### config.mk
export PLATFORM = asap7
export DESIGN_NAME = mni_ack_rcv_flat
export DESIGN_NICKNAME = d
export VERILOG_FILES = /design/src/rtl/mni_ack_rcv_pkg.sv /design/src/rtl/mni_ack_rcv_if.sv /design/src/rtl/mni_ack_cnt_file.sv /design/src/rtl/mni_ack_rcv.sv /design/src/flat_wrapper.sv
export SDC_FILE = /design/constraint.sdc
export NUM_CORES = 1
export LEC_CHECK = 0
export ABC_CLOCK_PERIOD_IN_PS = 1480
export BUFFER_PORTS_ARGS = -buffer_cell BUFx2_ASAP7_75t_R
export CAP_MARGIN = 15
export CORE_ASPECT_RATIO = 0.8
export CORE_UTILIZATION = 65
export CORNER = BC
export DETAILED_ROUTE_END_ITERATION = 6
export PLACE_DENSITY = 0.89
export SETUP_SLACK_MARGIN = 2.0
export SKIP_LAST_GASP = 1
export SLEW_MARGIN = 40
export SYNTH_ARGS = -nofsm -noshare
export SYNTH_HDL_FRONTEND = slang
export SYNTH_SLANG_ARGS = --single-unit
### constraint.sdc
# times in ps, capacitances in fF
create_clock -name clk_ni -period 1480 [get_ports clk_ni]
set_input_delay 148 -clock clk_ni [delete_from_list [all_inputs] [get_ports clk_ni]]
set_output_delay 148 -clock clk_ni [all_outputs]
set_load 1 [all_outputs]
### src/rtl/mni_ack_rcv_pkg.sv
// Shared definitions for the MNI ack receiver: FSM state encoding, packet field
// positions and the saturating counter update.
package mni_ack_rcv_pkg;

    localparam int unsigned CNT_W   = 16;
    // Counter index field position inside W2.
    localparam int unsigned IDX_LSB = 2;

    // One-hot FSM states: five word slots, the update cycle, then notification hold.
    typedef enum logic [6:0] {
        StW0    = 7'b0000001,
        StW1    = 7'b0000010,
        StW2    = 7'b0000100,
        StW3    = 7'b0001000,
        StW4    = 7'b0010000,
        StUpd   = 7'b0100000,
        StNotif = 7'b1000000
    } state_t;

    // Counter minus ack value, clamped at zero.
    function automatic logic [CNT_W-1:0] sat_sub(input logic [CNT_W-1:0] cnt,
                                                input logic [CNT_W-1:0] val);
        return (cnt > val) ? (cnt - val) : '0;
    endfunction

endpackage

### src/rtl/mni_ack_rcv_if.sv
// Ack word stream, counter config port and notification handshake of the ack receiver.
// Signal prefixes are from the receiver's point of view.
interface mni_ack_rcv_if #(
    parameter int unsigned N_LOG = 4
) ();

    logic             i_ack_valid;
    logic [15:0]      i_ack_data;
    logic             o_ack_stall;
    logic             i_cfg_valid;
    logic [N_LOG-1:0] i_cfg_idx;
    logic [15:0]      i_cfg_data;
    logic             o_cfg_stall;
    logic [15:0]      o_cfg_rd_data;
    logic             o_notif_valid;
    logic [N_LOG-1:0] o_notif_idx;
    logic             i_notif_stall;
    logic             o_drop;

    // Ack source, config master and notification consumer.
    modport master (
        output i_ack_valid, i_ack_data, i_cfg_valid, i_cfg_idx, i_cfg_data, i_notif_stall,
        input  o_ack_stall, o_cfg_stall, o_cfg_rd_data, o_notif_valid, o_notif_idx, o_drop
    );

    // The ack receiver itself.
    modport slave (
        input  i_ack_valid, i_ack_data, i_cfg_valid, i_cfg_idx, i_cfg_data, i_notif_stall,
        output o_ack_stall, o_cfg_stall, o_cfg_rd_data, o_notif_valid, o_notif_idx, o_drop
    );

endinterface

### src/rtl/mni_ack_cnt_file.sv
// Completion counter file: 2^N_LOG x 16-bit counters, one shared write port
// (ack update has priority over preset), an update read port and a cfg read port.
module mni_ack_cnt_file
    import mni_ack_rcv_pkg::*;
#(
    parameter int unsigned N_LOG = 4
) (
    input  logic             clk_ni,
    input  logic             rst_ni,
    input  logic             i_upd_we,
    input  logic [N_LOG-1:0] i_upd_idx,
    input  logic [CNT_W-1:0] i_upd_data,
    output logic [CNT_W-1:0] o_upd_rd_data,
    input  logic             i_cfg_we,
    input  logic [N_LOG-1:0] i_cfg_idx,
    input  logic [CNT_W-1:0] i_cfg_data,
    output logic [CNT_W-1:0] o_cfg_rd_data
);

    localparam int unsigned N = 1 << N_LOG;

    logic [CNT_W-1:0] r_cnt [N];
    logic             w_we;
    logic [N_LOG-1:0] w_wr_idx;
    logic [CNT_W-1:0] w_wr_data;

    // Single write port: the update result wins over a preset.
    always_comb begin
        w_we      = i_upd_we | i_cfg_we;
        w_wr_idx  = i_upd_we ? i_upd_idx : i_cfg_idx;
        w_wr_data = i_upd_we ? i_upd_data : i_cfg_data;
    end

    // Counter storage.
    always_ff @(posedge clk_ni or posedge rst_ni) begin
        if (rst_ni) begin
            for (int i = 0; i < int'(N); i++) begin
                r_cnt[i] <= '0;
            end
        end else if (w_we) begin
            r_cnt[w_wr_idx] <= w_wr_data;
        end
    end

    assign o_upd_rd_data = r_cnt[i_upd_idx];
    assign o_cfg_rd_data = r_cnt[i_cfg_idx];

endmodule

### src/rtl/mni_ack_rcv.sv
// MNI ack receiver: parses 5-word ack packets, validates them against the local
// node and control region, decrements a completion counter and notifies on zero.
module mni_ack_rcv
    import mni_ack_rcv_pkg::*;
#(
    parameter int unsigned N_LOG = 4
) (
    input  logic          clk_ni,
    input  logic          rst_ni,
    input  logic [7:0]    i_board_id,
    input  logic [3:0]    i_node_id,
    input  logic [11:0]   i_ctl_addr_base,
    mni_ack_rcv_if.slave  bus
);

    state_t           r_state, w_state_nxt;
    logic             r_ok;
    logic [N_LOG-1:0] r_idx;
    logic [CNT_W-1:0] r_val;
    logic             r_notif_valid;
    logic [N_LOG-1:0] r_notif_idx;

    logic             w_ack_stall;
    logic             w_cfg_stall;
    logic             w_xfer;
    logic             w_word_ok;
    logic             w_upd_we;
    logic [CNT_W-1:0] w_upd_data;
    logic [CNT_W-1:0] w_upd_rd;
    logic             w_notif_set;
    logic             w_cfg_we;

    assign w_ack_stall = (r_state == StUpd) || (r_state == StNotif);
    assign w_cfg_stall = (r_state == StUpd);
    assign w_xfer      = bus.i_ack_valid & ~w_ack_stall;
    assign w_cfg_we    = bus.i_cfg_valid & ~w_cfg_stall;

    // Header check of the word currently on the bus, per word slot.
    always_comb begin
        w_word_ok = 1'b1;
        unique case (r_state)
            StW0:    w_word_ok = (bus.i_ack_data[11:0] == {i_board_id, i_node_id});
            StW1:    w_word_ok = (bus.i_ack_data == {i_ctl_addr_base, 4'b0000});
            StW2:    w_word_ok = (bus.i_ack_data[15:6] == '0) && (bus.i_ack_data[1:0] == '0);
            StW3:    w_word_ok = (bus.i_ack_data == '0);
            default: w_word_ok = 1'b1;
        endcase
    end

    // Next state, counter update and notification decision.
    always_comb begin
        w_state_nxt = r_state;
        w_upd_we    = 1'b0;
        w_upd_data  = sat_sub(w_upd_rd, r_val);
        w_notif_set = 1'b0;
        unique case (r_state)
            StW0:    if (w_xfer) w_state_nxt = StW1;
            StW1:    if (w_xfer) w_state_nxt = StW2;
            StW2:    if (w_xfer) w_state_nxt = StW3;
            StW3:    if (w_xfer) w_state_nxt = StW4;
            StW4:    if (w_xfer) w_state_nxt = StUpd;
            StUpd: begin
                w_upd_we    = r_ok;
                w_notif_set = r_ok && (w_upd_rd != '0) && (r_val >= w_upd_rd);
                w_state_nxt = w_notif_set ? StNotif : StW0;
            end
            StNotif: if (!bus.i_notif_stall) w_state_nxt = StW0;
            default: w_state_nxt = StW0;
        endcase
    end

    // FSM state register.
    always_ff @(posedge clk_ni or posedge rst_ni) begin
        if (rst_ni) begin
            r_state <= StW0;
        end else begin
            r_state <= w_state_nxt;
        end
    end

    // Packet capture: validity accumulates across W0..W3, index from W2, value from W4.
    always_ff @(posedge clk_ni or posedge rst_ni) begin
        if (rst_ni) begin
            r_ok  <= 1'b0;
            r_idx <= '0;
            r_val <= '0;
        end else if (w_xfer) begin
            if (r_state == StW0) begin
                r_ok <= w_word_ok;
            end else begin
                r_ok <= r_ok & w_word_ok;
            end
            if (r_state == StW2) begin
                r_idx <= bus.i_ack_data[IDX_LSB +: N_LOG];
            end
            if (r_state == StW4) begin
                r_val <= bus.i_ack_data;
            end
        end
    end

    // Notification register: set on update-to-zero, held until accepted.
    always_ff @(posedge clk_ni or posedge rst_ni) begin
        if (rst_ni) begin
            r_notif_valid <= 1'b0;
            r_notif_idx   <= '0;
        end else if (w_notif_set) begin
            r_notif_valid <= 1'b1;
            r_notif_idx   <= r_idx;
        end else if ((r_state == StNotif) && !bus.i_notif_stall) begin
            r_notif_valid <= 1'b0;
        end
    end

    mni_ack_cnt_file #(
        .N_LOG (N_LOG)
    ) u_cnt_file (
        .clk_ni        (clk_ni),
        .rst_ni        (rst_ni),
        .i_upd_we      (w_upd_we),
        .i_upd_idx     (r_idx),
        .i_upd_data    (w_upd_data),
        .o_upd_rd_data (w_upd_rd),
        .i_cfg_we      (w_cfg_we),
        .i_cfg_idx     (bus.i_cfg_idx),
        .i_cfg_data    (bus.i_cfg_data),
        .o_cfg_rd_data (bus.o_cfg_rd_data)
    );

    assign bus.o_ack_stall   = w_ack_stall;
    assign bus.o_cfg_stall   = w_cfg_stall;
    assign bus.o_notif_valid = r_notif_valid;
    assign bus.o_notif_idx   = r_notif_idx;
    assign bus.o_drop        = (r_state == StUpd) && !r_ok;

endmodule

### src/flat_wrapper.sv
// flat-port wrapper written by rule: the top's interface ports become plain ports
module mni_ack_rcv_flat import mni_ack_rcv_pkg::*;
#(
    parameter int unsigned N_LOG = 4
)
  (clk_ni, rst_ni, i_board_id, i_node_id, i_ctl_addr_base, bus_i_ack_valid, bus_i_ack_data, bus_i_cfg_valid, bus_i_cfg_idx, bus_i_cfg_data, bus_i_notif_stall, bus_o_ack_stall, bus_o_cfg_stall, bus_o_cfg_rd_data, bus_o_notif_valid, bus_o_notif_idx, bus_o_drop);
  mni_ack_rcv_if #(.N_LOG(N_LOG)) bus_i ();
  input  logic clk_ni;
  input  logic rst_ni;
  input  logic [7:0] i_board_id;
  input  logic [3:0] i_node_id;
  input  logic [11:0] i_ctl_addr_base;
  input wire logic [$bits(bus_i.i_ack_valid)-1:0] bus_i_ack_valid;
  input wire logic [$bits(bus_i.i_ack_data)-1:0] bus_i_ack_data;
  input wire logic [$bits(bus_i.i_cfg_valid)-1:0] bus_i_cfg_valid;
  input wire logic [$bits(bus_i.i_cfg_idx)-1:0] bus_i_cfg_idx;
  input wire logic [$bits(bus_i.i_cfg_data)-1:0] bus_i_cfg_data;
  input wire logic [$bits(bus_i.i_notif_stall)-1:0] bus_i_notif_stall;
  output wire logic [$bits(bus_i.o_ack_stall)-1:0] bus_o_ack_stall;
  output wire logic [$bits(bus_i.o_cfg_stall)-1:0] bus_o_cfg_stall;
  output wire logic [$bits(bus_i.o_cfg_rd_data)-1:0] bus_o_cfg_rd_data;
  output wire logic [$bits(bus_i.o_notif_valid)-1:0] bus_o_notif_valid;
  output wire logic [$bits(bus_i.o_notif_idx)-1:0] bus_o_notif_idx;
  output wire logic [$bits(bus_i.o_drop)-1:0] bus_o_drop;
  assign bus_i.i_ack_valid = bus_i_ack_valid;
  assign bus_i.i_ack_data = bus_i_ack_data;
  assign bus_i.i_cfg_valid = bus_i_cfg_valid;
  assign bus_i.i_cfg_idx = bus_i_cfg_idx;
  assign bus_i.i_cfg_data = bus_i_cfg_data;
  assign bus_i.i_notif_stall = bus_i_notif_stall;
  assign bus_o_ack_stall = bus_i.o_ack_stall;
  assign bus_o_cfg_stall = bus_i.o_cfg_stall;
  assign bus_o_cfg_rd_data = bus_i.o_cfg_rd_data;
  assign bus_o_notif_valid = bus_i.o_notif_valid;
  assign bus_o_notif_idx = bus_i.o_notif_idx;
  assign bus_o_drop = bus_i.o_drop;
  mni_ack_rcv #(.N_LOG(N_LOG)) u_core (.clk_ni(clk_ni), .rst_ni(rst_ni), .i_board_id(i_board_id), .i_node_id(i_node_id), .i_ctl_addr_base(i_ctl_addr_base), .bus(bus_i));
endmodule
==> results of run 1 <==
[layer usage]
metal / vias up / share of wire [%] / global-route usage [%]
M1: 8122 / - / -
M5: 10 / 2.8 / 2.83
M4: 260 / 21 / 6.86
M6: 0 / 0.062 / 0
M3: 2904 / 49 / 34.8
M7: - / 0 / 0
M2: 12900 / 27 / 39.1
[sequential cells by signal (all words and copies together) (netlist names)]
register and count:
u_core.r_ok 1, u_core.r_idx 4, u_core.r_state 7, u_core.u_cnt_file.r_cnt 256
u_core.r_val 16, u_core.bus.o_notif_idx 4, u_core.bus.o_notif_valid 1
[cell usage in the layout, fill, tap and decap left out, drive strengths merged, types with 2 or more instances in the layout]
cell type | netlist | final
AOI211 | 12 | 12
OR5 | 6 | 6
OR4 | 24 | 24
INV | 158 | 163
OR2 | 42 | 42
NAND3 | 4 | 4
AO221 | 4 | 4
AO21 | 267 | 267
MAJ | 9 | 9
OA211 | 148 | 148
TIEHI | 1 | 289
AND2 | 122 | 122
XNOR2 | 23 | 23
DFFASRHQN | 289 | 289
OR3 | 70 | 70
AO211 | 2 | 2
AND5 | 7 | 7
NOR3 | 2 | 2
AND3 | 130 | 130
NAND2 | 272 | 272
AOI22 | 108 | 108
XOR2 | 17 | 17
OAI21 | 29 | 29
BUF | 200 | 142
OA21 | 230 | 230
AND4 | 20 | 20
AO32 | 3 | 3
OA33 | 4 | 4
AOI21 | 8 | 8
AO22 | 25 | 25
NOR2 | 28 | 28
[synth_stat cells (6+ instances only)]
library cell  instances
AND5x1                6
NAND2x1             272
NOR2x1               28
BUFx6f               15
AOI22x1             108
BUFx3                16
DFFASRHQNx1         289
AO22x1               16
XNOR2x2              23
AOI211x1             12
AO22x2                9
OR5x1                 6
XOR2x2               17
BUFx2               163
AND3x1              129
OR4x1                24
AOI21x1               8
MAJx2                 9
AO21x1              267
OR2x2                42
OA21x2              230
OA211x2             148
OAI21x1              29
INVx1               156
AND2x2              122
AND4x1               20
OR3x1                70
[path summary, 6_finish.rpt]
check / to / slack, ps
worst min-delay path: u_core.u_cnt_file.r_cnt[143] / 39
worst max register to register: u_core.u_cnt_file.r_cnt[59] / 873
worst max-delay path: bus_o_cfg_rd_data[2] / 864
min in group asynchronous: u_core.u_cnt_file.r_cnt[193] / 101
max in group asynchronous: u_core.r_state[0] / 1196
worst min register to register: u_core.u_cnt_file.r_cnt[143] / 39
[where the power goes]
part	total (mW)	internal [mW]	switching (mW)
logic	0.810	0.405	0.405
clock network	0.220	0.112	0.108
registers	0.425	0.354	0.0708
[stage by stage]
| step | instances | cell area [sq um] | worst slack (ps) | power [mW] |
|---|---|---|---|---|
| detailed placement | 2603 | 308 | 883 | 1.22 |
| floorplan | 2556 | 311 | 586 | 1.15 |
| CTS | 2631 | 314 | 883 | 1.43 |
| global placement | 2601 | 307 | 885 | 1.20 |
| finish | 2643 | 317 | 864 | 1.45 |
| global route | 2643 | 317 | 869 | 1.48 |
[final cells by class]
cell class	count	area (sq um)
clock buffer	23	5.88
clock inverter	5	0.437
fill	2220	135
inverter	158	7.00
multi-input combinational	1620	166
sequential	289	110
tap	140	4.08
tie	289	12.6
timing repair buffer	119	11.3
[worst max-delay path, cell delays in order]
cell	delay, ps
BUFx3	45
INVx1	97
OA211x2	67
OR3x1	21
OA211x2	26
AO21x1	19
BUFx2	16
[cells by family (layout without fill, tap and decap cells)]
| kind of cell | Yosys count | in the layout |
|---|---|---|
| adder cells (fa/ha/maj) | 10 | 10 |
| AND/OR/NAND/NOR | 727 | 727 |
| buffers and inverters | 358 | 305 |
| other | 1 | 289 |
| flip-flops | 289 | 289 |
| AO/OA/AOI/OAI | 843 | 843 |
| XOR/XNOR | 40 | 40 |
==> results.yml, run 1 <==
logic_synthesis:
  synth_comb_area_leader: "compound AO/OA/AOI/OAI gates"
  synth-adder-area-share_pct: 0.464
  yosysWarnings: 1
  synth_simple_gate_area_share_pct: 21.9
  synth_ff_type: "DFFASRHQNx1"
  syn_area_per_cell_sq_um: 0.132
  synth_largest_area_cell: "DFFASRHQNx1"
  ys_top_cells_by_area: "DFFASRHQNx1 37%, NAND2x1 8.0%, OA21x2 7.9%"
  synth_xor_area_share_pct: 2.15
  yosysSeqAreaShare_pct: 36.7
  async_reset_ff_share_pct: 100
  synth_area_sq_um: 298
  syn_inst: 2268
  synth_seq_cells: 289
  synthDistinctLibCells: 46
  synth_top_area_share_pct: 36.7
  synth_compound_area_share_pct: 30.9
critical_path:
  r2r-start: "u_core.r_idx[2]"
  ff2ff_path_depth: 14
  crit_start: "bus_i_cfg_idx[0]"
  start_kind: "input port"
  cp_max_fo: 51
  setup.worst_path.class: "in -> out"
  arrival_ps: 468
  cp-end-kind: "output port"
  crit_required_ps: 1332
pwr:
  power_density_mw_per_mm2: 4590
  worst_ir_drop_vdd_mv: 2.01
  leakagePower_nw: 172
cts:
  clk_latency_ps: 71
  post_cts.repair.setup_buffers: 0
  path_clk_slew_ps: 23
  cts_root_buffer: "BUFx8"
  clockBufferDepth: 3
  cts_resized: 0
  htree_num_levels: 1
  cts_buffers: 16
  tritoncts: "done"
  cts_hold_buf: 0
  clock-sinks: 289
floorplanning:
  core-area_sq_um: 452
  rows: 70
  ios: 89
  die_w_microns: 26.0
  dieHeight_microns: 21.2
  dieArea_sq_um: 549
  initial_core_util_pct: 66.0
min_path:
  hold_path_class: "reg -> reg"
  hp-start: "u_core.u_cnt_file.r_cnt[143]"
  whs_path_depth: 1
sta:
  maxSlewViolCount: 0
  fin_hold_ws_ps: 39.0
  finalHoldViolations: 0
  tns_ps: 0
  rsz0062_at_grt: "false"
  clock_skew_ps: 10.1
  worstMarginPinSlew_ps: 207
  fin_crit_sh_pct: 41.6
  slew_headroom_pct: 35.4
  fmax_mhz: 1620
  fin_crit_ps: 616
  setup_viol: 0
global_routing:
  track_usage_pct: 17.0
  first_global_vias: 21100
  grt_max_degree: 122
  grt_overflow_total: 0
  grt_pass1_wl_mm: 11.9
placement:
  dpl.hpwl_mm: 5.07
  gp_congestion: 0.634
  io_buffers: 88
detailed_routing:
  wirelength_mm: 8.02
  drt-initial-drc-count: 691
  drcViolationCount: 0
  vias: 24200
  wl_m2_mm: 2.17
  m4_length_mm: 1.72
  drtAntennaViolNets: 0
  m3_length_mm: 3.90
  avgViaCountPerCell: 9.16
  dr.pass1.iters: 6
  drt-wirelength-per-cell_microns: 3.04
layout:
  fin_util_pct: 70.1
  fin_nets: 2559
  areaGrowthSynthToFinish_pct: 6.22
  drive_above_1_share_pct: 30.8
  diodes: 0
run_status:
  status: "finished clean"
job:
  cap_violations: 0
(Power assumes the default switching activity.)
==> run 2: changes to the inputs <==
ABC_CLOCK_PERIOD_IN_PS = 620   (was 1480)
CORE_UTILIZATION = 63   (was 65)
PLACE_DENSITY = 0.87   (was 0.89)
clock period = 620 ps   (was 1480 ps; I/O delays follow)
==> run 2 against run 1 <==
Compared with the run above:
- via count is 1.4% higher
- routed wire length is 3.3% higher
- critical endpoint is now u_core.u_cnt_file.r_cnt[159]
- critical path type is now reg -> reg
- global-route usage hardly changed
- sequential cell count stayed put
==> results.yml, run 2 (synthesis gave the netlist of run 1 again) <==
pwr:
  leakagePower_nw: 174
  pwr-share-comb_pct: 55.0
  p_int_mw: 2.10
  p_sw_share_pct: 40.2
  power_switching_mw: 1.41
  power_frac_clock_pct: 16.0
  seqPwrFrac_pct: 29.0
  worst_ir_drop_vdd_mv: 5.06
  power_density_mw_per_mm2: 11000
global_routing:
  track_usage_pct: 17.0
  grt_pass1_wl_mm: 12.1
  first_global_vias: 20800
  grt_overflow_total: 0
  grt_max_degree: 121
detailed_routing:
  drt-initial-drc-count: 866
  avgViaCountPerCell: 9.21
  wirelength_mm: 8.29
  drt-wirelength-per-cell_microns: 3.11
  dr.pass1.iters: 4
  drtAntennaViolNets: 0
  drcViolationCount: 0
  vias: 24500
sta:
  worstMarginPinSlew_ps: 202
  clock_skew_ps: 8.77
  slew_headroom_pct: 36.9
  rsz0062_at_grt: "false"
  fmax_mhz: 1860
  tns_ps: 0
  finalHoldViolations: 0
  fin_hold_ws_ps: 4.29
  fin_crit_ps: 539
  maxSlewViolCount: 0
  setup_viol: 0
  fin_crit_sh_pct: 86.9
critical_path:
  ff2ff_path_depth: 15
  setup.worst_path.class: "reg -> reg"
  cp_max_fo: 108
  arrival_ps: 591
  cp-end-kind: "register"
  start_kind: "register"
  crit_required_ps: 672
layout:
  diodes: 0
  top_register: "u_core.u_cnt_file.r_cnt"
  seqCellArea_sq_um: 110
  drive_above_1_share_pct: 31.0
  fin_nets: 2578
  reg_top3: "u_core.u_cnt_file.r_cnt x256, u_core.r_val x16, u_core.r_state x7"
  fill_cells: 2238
  largest_register_ffs: 256
  multi_input_area_sq_um: 166
  layout.cells.non_filler: 2664
  final_cell_mix: "289 x DFFASRHQNx1, 289 x TIEHIx1, 271 x NAND2x1"
  areaGrowthSynthToFinish_pct: 6.58
cts:
  path_clk_slew_ps: 16
  clockBufferDepth: 3
  htree_num_levels: 1
  clk_latency_ps: 70
  cts_root_buffer: "BUFx8"
  cts_hold_buf: 0
  clock-sinks: 289
  cts_buffers: 17
  tritoncts: "done"
  cts_resized: 0
  post_cts.repair.setup_buffers: 0
placement:
  dp_cells: 2625
  dpl.hpwl_mm: 5.38
  gp_congestion: 0.659
  io_buffers: 88
min_path:
  hold_path_class: "in -> async"
floorplanning:
  die_w_microns: 26.3
  ios: 89
  initial_core_util_pct: 64.1
  dieArea_sq_um: 565
  dieHeight_microns: 21.5
  core-area_sq_um: 466
  rows: 71
job:
  cap_violations: 0
run_status:
  status: "finished clean"
run 2: cell types whose count changed in the layout (fill, tap and decap cells not counted), moves of 2 or more:
cell / change
BUFx8: +3
BUFx12f: -2
BUFx6f: +5
BUFx16f: -3
BUFx3: +19
NAND2x2: -7
BUFx2: -3
NAND2x1: +7
run 2: cell type report:
cell class	instances	area share [%]
Clock buffer	23	1.94
Clock inverter	6	0.289
Inverter	158	2.21
Multi-Input combinational cell	1620	52.1
Sequential cell	289	34.4
Tap cell	142	1.30
Tie cell	289	3.97
Timing Repair Buffer	137	3.77
run 2: worst paths after layout:
kind	slack [ps]	end	from
min	4	u_core.u_cnt_file.r_cnt[228]	rst_ni
min reg2reg	39	u_core.u_cnt_file.r_cnt[239]	u_core.u_cnt_file.r_cnt[239]
max reg2reg	81	u_core.u_cnt_file.r_cnt[159]	u_core.r_idx[0]
max	81	u_core.u_cnt_file.r_cnt[159]	u_core.r_idx[0]
min in group clk_ni	13	u_core.r_val[14]	bus_i_ack_data[14]
max in group asynchronous	471	u_core.r_state[2]	rst_ni
run 2: power groups by stage:
stage | Combinational, mW | Sequential (mW) | Clock (mW)
after floorplan | 1.73 | 0.996 | 0
after global placement | 1.85 | 1.02 | 0
after detailed placement | 1.87 | 1.03 | 0
after CTS | 1.88 | 1.01 | 0.554
after global routing | 1.97 | 1.02 | 0.573
final | 1.93 | 1.02 | 0.559
run 2: metal layers:
metal	wire [microns]	global-route usage [%]	part of all wire (%)	up-vias
M6	21	0	0.25	0
M3	3920	34.0	47	3093
M2	2320	40.7	28	13000
M5	193	2.20	2.3	14
M4	1830	6.65	22	253
M7	0	0	0	-
M1	-	-	-	8160
run 2: through the flow:
step                setup WS [ps]  instance area (sq um)  utilization, %  power, mW
finish                       81.2                    318            68.3       3.51
global placement              116                    309            66.3       2.87
floorplan                     181                    311               -       2.73
CTS                           106                    316            67.9       3.45
detailed placement            113                    309            66.4       2.90
global route                 84.7                    318            68.3       3.56
run 2: worst max-delay path, stage by stage, from the launching register on:
cell and delay (ps):
DFFASRHQNx1 51, BUFx6f 35, AND2x2 45, AO21x1 19, AOI22x1 12, AND3x1 28
OR2x2 21, FAx1 13, INVx1 15, AND2x2 17, OA33x2 22, AO211x2 25
AND3x4 22, OAI21x1 10, OR5x1 81, AOI22x1 26
